## src/rtl/h_bdy_eng_iss.sv

```systemverilog
// ---------------------------------------------------------------------------
// h_bdy_eng_iss -- issue stage for the body-engine execute unit.
//
// Holds upstream commands in an in-order FIFO and issues them to the execute
// stage. No more than CREDITS commands may be issued and not yet completed.
// A flush throws away the queued commands and then waits until every
// outstanding command has completed.
//
// Handshake rule, used by both interfaces: a transfer happens on a rising clk
// edge where valid and ready are both 1. Valid never depends on ready. While
// valid is high and ready is low, the payload and tag do not change. Ready is
// a combinational function of registered state only.
//
// Ports:
//   clk, arst_n      clock; asynchronous active-low reset
//   cmd_vld_i/cmd_i  upstream command; cmd_rdy_o accepts it
//   exe_vld_o/exe_cmd_o/exe_tag_o  command to exe, issued on exe_rdy_i
//   exe_cmpl_i       completion pulse from exe; returns one credit
//   flush_i          discard the queue and drain outstanding commands
//   flush_done_o     one-cycle pulse on the cycle the drain finishes
//   occ_o            FIFO occupancy
//   err_o            sticky; set by a completion when nothing is outstanding
//   stall_cnt_o      saturating count of stalled cycles
//                    (only when H_BDY_ENG_ISS_STALL_CNT_EN is defined)
//   dbg_state_o      FSM state: 0 IDLE, 1 RUN, 2 DRAIN
//
// Optional feature macro: H_BDY_ENG_ISS_STALL_CNT_EN
// ---------------------------------------------------------------------------
module h_bdy_eng_iss #(
    parameter int DEPTH   = 4,
    parameter int CMD_W   = 32,
    parameter int CREDITS = 2,
    parameter int TAG_W   = 4
) (
    input  logic                         clk,
    input  logic                         arst_n,
    input  logic                         cmd_vld_i,
    input  logic [CMD_W-1:0]             cmd_i,
    output logic                         cmd_rdy_o,
    output logic                         exe_vld_o,
    output logic [CMD_W-1:0]             exe_cmd_o,
    output logic [TAG_W-1:0]             exe_tag_o,
    input  logic                         exe_rdy_i,
    input  logic                         exe_cmpl_i,
    input  logic                         flush_i,
    output logic                         flush_done_o,
    output logic [$clog2(DEPTH+1)-1:0]   occ_o,
    output logic                         err_o,
`ifdef H_BDY_ENG_ISS_STALL_CNT_EN
    output logic [31:0]                  stall_cnt_o,
`endif
    output logic [1:0]                   dbg_state_o
);

    localparam int OCC_W = $clog2(DEPTH + 1);
    localparam int PTR_W = $clog2(DEPTH);
    localparam int CRD_W = $clog2(CREDITS + 1);

    localparam logic [1:0] ST_IDLE  = 2'd0;
    localparam logic [1:0] ST_RUN   = 2'd1;
    localparam logic [1:0] ST_DRAIN = 2'd2;

    logic [1:0]       state_q, state_d;
    logic [CMD_W-1:0] mem_q [DEPTH];
    logic [CMD_W-1:0] mem_d [DEPTH];
    logic [PTR_W-1:0] rd_ptr_q, rd_ptr_d;
    logic [PTR_W-1:0] wr_ptr_q, wr_ptr_d;
    logic [OCC_W-1:0] occ_q, occ_d;
    logic [CRD_W-1:0] credits_q, credits_d;
    logic [TAG_W-1:0] tag_q, tag_d;
    logic             err_q, err_d;

    logic empty, full, push, issue, cmpl_ok, flush_go, drain_done;

    assign empty = (occ_q == '0);
    assign full  = (occ_q == OCC_W'(DEPTH));

    // arst_n is included so that every output reads 0 while reset is held.
    assign cmd_rdy_o = arst_n && !full && (state_q != ST_DRAIN);
    assign exe_vld_o = !empty && (credits_q != '0) && (state_q != ST_DRAIN);
    // An empty FIFO shows 0 rather than the stale slot under the read pointer.
    assign exe_cmd_o = empty ? '0 : mem_q[rd_ptr_q];
    assign exe_tag_o = tag_q;
    assign occ_o     = occ_q;
    assign err_o     = err_q;
    assign dbg_state_o = state_q;

    assign push     = cmd_vld_i && cmd_rdy_o;
    assign issue    = exe_vld_o && exe_rdy_i;
    // A completion counts only when a command is actually outstanding.
    assign cmpl_ok  = exe_cmpl_i && (credits_q != CRD_W'(CREDITS));
    assign flush_go = flush_i && (state_q != ST_DRAIN);
    // The drain finishes on the cycle the last credit comes back, including
    // the completion that arrives in that same cycle.
    assign drain_done = (state_q == ST_DRAIN) &&
                        ((credits_q == CRD_W'(CREDITS)) ||
                         (cmpl_ok && (credits_q == CRD_W'(CREDITS - 1))));
    assign flush_done_o = drain_done;

    always_comb begin
        mem_d    = mem_q;
        rd_ptr_d = rd_ptr_q;
        wr_ptr_d = wr_ptr_q;
        occ_d    = occ_q;
        if (flush_go) begin
            // An issue in the flush cycle still takes place. The FIFO
            // contents, including any push in this cycle, are dropped.
            rd_ptr_d = '0;
            wr_ptr_d = '0;
            occ_d    = '0;
        end else begin
            if (push) begin
                mem_d[wr_ptr_q] = cmd_i;
                wr_ptr_d        = wr_ptr_q + PTR_W'(1);
            end
            if (issue) begin
                rd_ptr_d = rd_ptr_q + PTR_W'(1);
            end
            if (push && !issue) begin
                occ_d = occ_q + OCC_W'(1);
            end else if (!push && issue) begin
                occ_d = occ_q - OCC_W'(1);
            end
        end
    end

    always_comb begin
        credits_d = credits_q;
        if (issue && !cmpl_ok) begin
            credits_d = credits_q - CRD_W'(1);
        end else if (!issue && cmpl_ok) begin
            credits_d = credits_q + CRD_W'(1);
        end
        tag_d = issue ? tag_q + TAG_W'(1) : tag_q;
        err_d = err_q || (exe_cmpl_i && !cmpl_ok);
    end

    always_comb begin
        state_d = state_q;
        case (state_q)
            ST_IDLE: begin
                if (flush_go) begin
                    state_d = ST_DRAIN;
                end else if (push) begin
                    state_d = ST_RUN;
                end
            end
            ST_RUN: begin
                if (flush_go) begin
                    state_d = ST_DRAIN;
                end else if (empty && !push && (credits_q == CRD_W'(CREDITS))) begin
                    state_d = ST_IDLE;
                end
            end
            ST_DRAIN: begin
                if (drain_done) begin
                    state_d = ST_IDLE;
                end
            end
            default: state_d = ST_IDLE;
        endcase
    end

    always_ff @(posedge clk or negedge arst_n) begin
        if (!arst_n) begin
            state_q   <= ST_IDLE;
            rd_ptr_q  <= '0;
            wr_ptr_q  <= '0;
            occ_q     <= '0;
            credits_q <= CRD_W'(CREDITS);
            tag_q     <= '0;
            err_q     <= 1'b0;
        end else begin
            state_q   <= state_d;
            rd_ptr_q  <= rd_ptr_d;
            wr_ptr_q  <= wr_ptr_d;
            occ_q     <= occ_d;
            credits_q <= credits_d;
            tag_q     <= tag_d;
            err_q     <= err_d;
        end
    end

    // Storage has no reset. Reads are masked whenever the FIFO is empty.
    always_ff @(posedge clk) begin
        mem_q <= mem_d;
    end

`ifdef H_BDY_ENG_ISS_STALL_CNT_EN
    logic [31:0] stall_cnt_q, stall_cnt_d;

    always_comb begin
        stall_cnt_d = stall_cnt_q;
        if (exe_vld_o && !exe_rdy_i && (stall_cnt_q != '1)) begin
            stall_cnt_d = stall_cnt_q + 32'd1;
        end
    end

    always_ff @(posedge clk or negedge arst_n) begin
        if (!arst_n) begin
            stall_cnt_q <= '0;
        end else begin
            stall_cnt_q <= stall_cnt_d;
        end
    end

    assign stall_cnt_o = stall_cnt_q;
`endif

endmodule

```

## config.mk

```make
export PLATFORM = asap7
export DESIGN_NAME = h_bdy_eng_iss
export DESIGN_NICKNAME = d
export VERILOG_FILES = /design/src/rtl/h_bdy_eng_iss.sv
export SDC_FILE = /design/constraint.sdc
export NUM_CORES = 1
export LEC_CHECK = 0
export BUFFER_PORTS_ARGS = -buffer_cell BUFx2_ASAP7_75t_R
export CORE_MARGIN = 1.2
export CORE_UTILIZATION = 59
export CORNER = TC
export DETAILED_ROUTE_END_ITERATION = 16
export PLACE_DENSITY = 0.8
export RECOVER_POWER = 25
export SYNTH_ARGS = -nofsm -noshare
export SYNTH_HDL_FRONTEND = slang
export SYNTH_SLANG_ARGS = --single-unit
```

## constraint.sdc

```tcl
# times in ps, capacitances in fF
create_clock -name clk -period 360 [get_ports clk]
set_input_delay 18 -clock clk [delete_from_list [all_inputs] [get_ports clk]]
set_output_delay 18 -clock clk [all_outputs]
set_load 10 [all_outputs]
```

==> reports/qor.yml <==
period_share_pct: 113
setup_slack_ps: -46.3
num_vias: 7196
cts_setup_buffers: 0
dieArea_sq_um: 239
worst_pin_slew_ps: 213
rows: 47
finalNetCount: 1015
finalHoldViolations: 0
core_sq_um: 165
tritoncts: "done"
final-setup-viol-count: 21
slew_headroom_pct: 33.3
post-route-min-period_ps: 406
end_kind: "output pin"
synth_sequential_area_ratio_pct: 43.1
clkLatencyLatePin_ps: 83
maxSlewViolCount: 0
root_buffer: "BUFx4"
fmax_mhz: 2460
vdd_drop_max_mv: 6.70
cts_made_buffers: 17
vias_per_cell: 6.64
hold_ws_ps: 4.49
drt_wl_total_mm: 1.86
area.growth.synth_to_final_pct: 19.9
initial_core_util_pct: 60.9
worst_setup_path_start_kind: "flop"
ys_seq_elements: 144
die_w_um: 15.5
grt_overflow: 0
reg2reg_depth: 6
hpwl_mm: 1.12
grt_pass1_vias: 6950
min_path_type: "in2reg"
grt_max_degree: 99
clockBufferDepth: 2
syn_inst: 763
clkSinkCount: 144
layout-drive-gt1-share_pct: 42.4
worst_clock_skew_ps: 4.57
drt-m2-wl_um: 689
port_buffers: 82
cts.clk_slew.worst_paths_ps: 15
critical_path_class: "reg2out"
synth_cell_types: 32
cp.arrival_ps: 388
syn-cell-area_sq_um: 101
io_pins: 83
cts_max_level: 4
leakagePower_nw: 103
initialDrtViolationCount: 201
drc: 0
dr_wl_m3_um: 963
ys_warn_count: 1
grt_pass1_wl_mm: 3.07
final_core_util_pct: 73.1
pre_cts_ws_ps: 51.2
violations: "negative setup slack"
hold_depth: 5
p_per_area_nw_per_um2: 24400
wl_per_cell_um: 1.71
die_h_um: 15.5
antenna_cells: 0
cp.required_ps: 342
drt_first_pass_iters: 4
syn_area_per_cell_sq_um: 0.132
ant_nets: 0
grt_setup_unrepaired: "true"
critPathMaxFanout: 98
dr_wl_m4_um: 147
maxCapViolations: 0
status: "complete, but fails checks"
routabilityCongestion: 0.514
grtUsageTotal_pct: 9.54
==> report_power, final <==
group,internal (mW),switching [mW],total (mW)
sequential,0.844,0.170,1.01
combinational,0.665,0.787,1.45
clock,0.297,0.182,0.479
==> critical path, stage by stage (launching register included) <==
cell and delay (ps):
DFFASRHQNx1 72, BUFx16f 35, OA211x2 72, OA21x2 26, BUFx2 35
==> path summary, 6_finish.rpt <==
check	endpoint	slack, ps	from
setup / recovery	exe_cmd_o[2]	-46	rd_ptr_q[0]
hold / removal	credits_q[0]	4	exe_cmpl_i
setup reg to reg	mem_q[24]	16	dbg_state_o[1]
hold reg to reg	mem_q[20]	67	mem_q[20]
max in group asynchronous	credits_q[1]	298	arst_n
min in group asynchronous	occ_o[2]	11	arst_n
==> per-layer routing <==
metal,global-route usage (%),share of wire [%],vias up
M1,-,-,2922
M2,19.6,37,3869
M3,20.7,52,341
M4,2.96,7.9,64
M5,2.82,3.0,0
M6,0,0,0
M7,0,0,-
==> repair_timing <==
item | 4_1_cts | 5_1_grt
pin swaps | 0 | 12
hold buffers | 139 | 0
resized for setup | 2 | 19
endpoints found under the hold margin | 153 | 0
endpoints found under the setup margin | 32 | 32
==> sequential cells by signal, summed over array words and instances, names as in the netlist <==
| register | flops |
|---|---|
| credits_q | 2 |
| dbg_state_o | 2 |
| err_o | 1 |
| exe_tag_o | 4 |
| mem_q | 128 |
| occ_o | 3 |
| rd_ptr_q | 2 |
| wr_ptr_q | 2 |
==> Yosys cell counts <==
| master | number | area share, % |
|---|---|---|
| BUFx4f | 3 | 0.35 |
| INVx2 | 2 | 0.12 |
| AOI221x1 | 1 | 0.20 |
| BUFx3 | 11 | 0.96 |
| OAI22x1 | 1 | 0.14 |
| OR4x1 | 2 | 0.20 |
| XNOR2x2 | 5 | 0.80 |
| OR2x2 | 1 | 0.087 |
| OR3x1 | 6 | 0.52 |
| AOI21x1 | 3 | 0.35 |
| OA21x2 | 65 | 6.6 |
| OA211x2 | 66 | 7.6 |
| OAI21x1 | 4 | 0.46 |
| NAND3x2 | 1 | 0.29 |
| BUFx12f | 12 | 3.1 |
| DFFHQNx1 | 128 | 37 |
| AND3x1 | 6 | 0.52 |
| AND2x2 | 5 | 0.43 |
| DFFASRHQNx1 | 16 | 6.0 |
| INVx1 | 79 | 3.4 |
| TIEHIx1 | 1 | 0.043 |
| AND2x4 | 1 | 0.14 |
| BUFx2 | 26 | 1.9 |
| AO221x2 | 1 | 0.16 |
| NOR2x1 | 97 | 8.4 |
| AND4x1 | 6 | 0.61 |
| XNOR2x1 | 1 | 0.17 |
| AO21x1 | 103 | 9.0 |
| BUFx6f | 5 | 0.72 |
| XOR2x2 | 2 | 0.32 |
| NAND2x1 | 100 | 8.7 |
| AOI211x1 | 3 | 0.52 |
==> placed cells by master, fill, tap and decap left out, types with 2 or more instances in the layout <==
cell	synthesis	final
BUFx2	26	218
AND3x1	6	6
NAND2x1	100	96
BUFx8	0	4
AO21x1	103	103
NOR2x1	97	97
OR4x1	2	2
INVx1	79	80
AOI211x1	3	3
OA211x2	66	66
TIEHIx1	1	16
DFFASRHQNx1	16	16
BUFx4	0	2
BUFx10	0	21
OAI21x1	4	4
INVx3	0	2
AND2x2	5	5
BUFx3	11	13
XNOR2x2	5	5
XOR2x2	2	2
AOI21x1	3	3
BUFx6f	5	4
AND4x1	6	6
OR3x1	6	6
OA21x2	65	65
NAND2x2	0	4
DFFHQNx1	128	128
INVx4	0	2
==> layout make-up <==
| class | instances | area, sq um |
|---|---|---|
| Tie cell | 16 | 0.700 |
| Timing Repair Buffer | 237 | 18.1 |
| Clock buffer | 27 | 5.16 |
| Multi-Input combinational cell | 480 | 46.7 |
| Clock inverter | 5 | 0.423 |
| Inverter | 81 | 3.56 |
| Tap cell | 94 | 2.74 |
| Sequential cell | 144 | 43.4 |
| Fill cell | 826 | 44.4 |
==> per-stage QoR <==
stage | instance area, sq um | total power, mW | instances | TNS, ps
after floorplan | 101 | 2.21 | 778 | 0
after global placement | 105 | 2.36 | 913 | 0
after detailed placement | 105 | 2.38 | 913 | 0
after CTS | 120 | 2.94 | 1084 | 0
after global routing | 121 | 3.03 | 1084 | -282
final | 121 | 2.95 | 1084 | -633
==> cells by family after synthesis <==
family | count (synthesis) | share of synthesized area, %
buffers and inverters | 138 | 10.6
other | 1 | 0.0435
flip-flops | 144 | 43.1
AND/OR/NAND/NOR | 225 | 19.9
XOR/XNOR | 8 | 1.29
AO/OA/AOI/OAI | 247 | 25.0
Power figures use the tool's default switching activity.
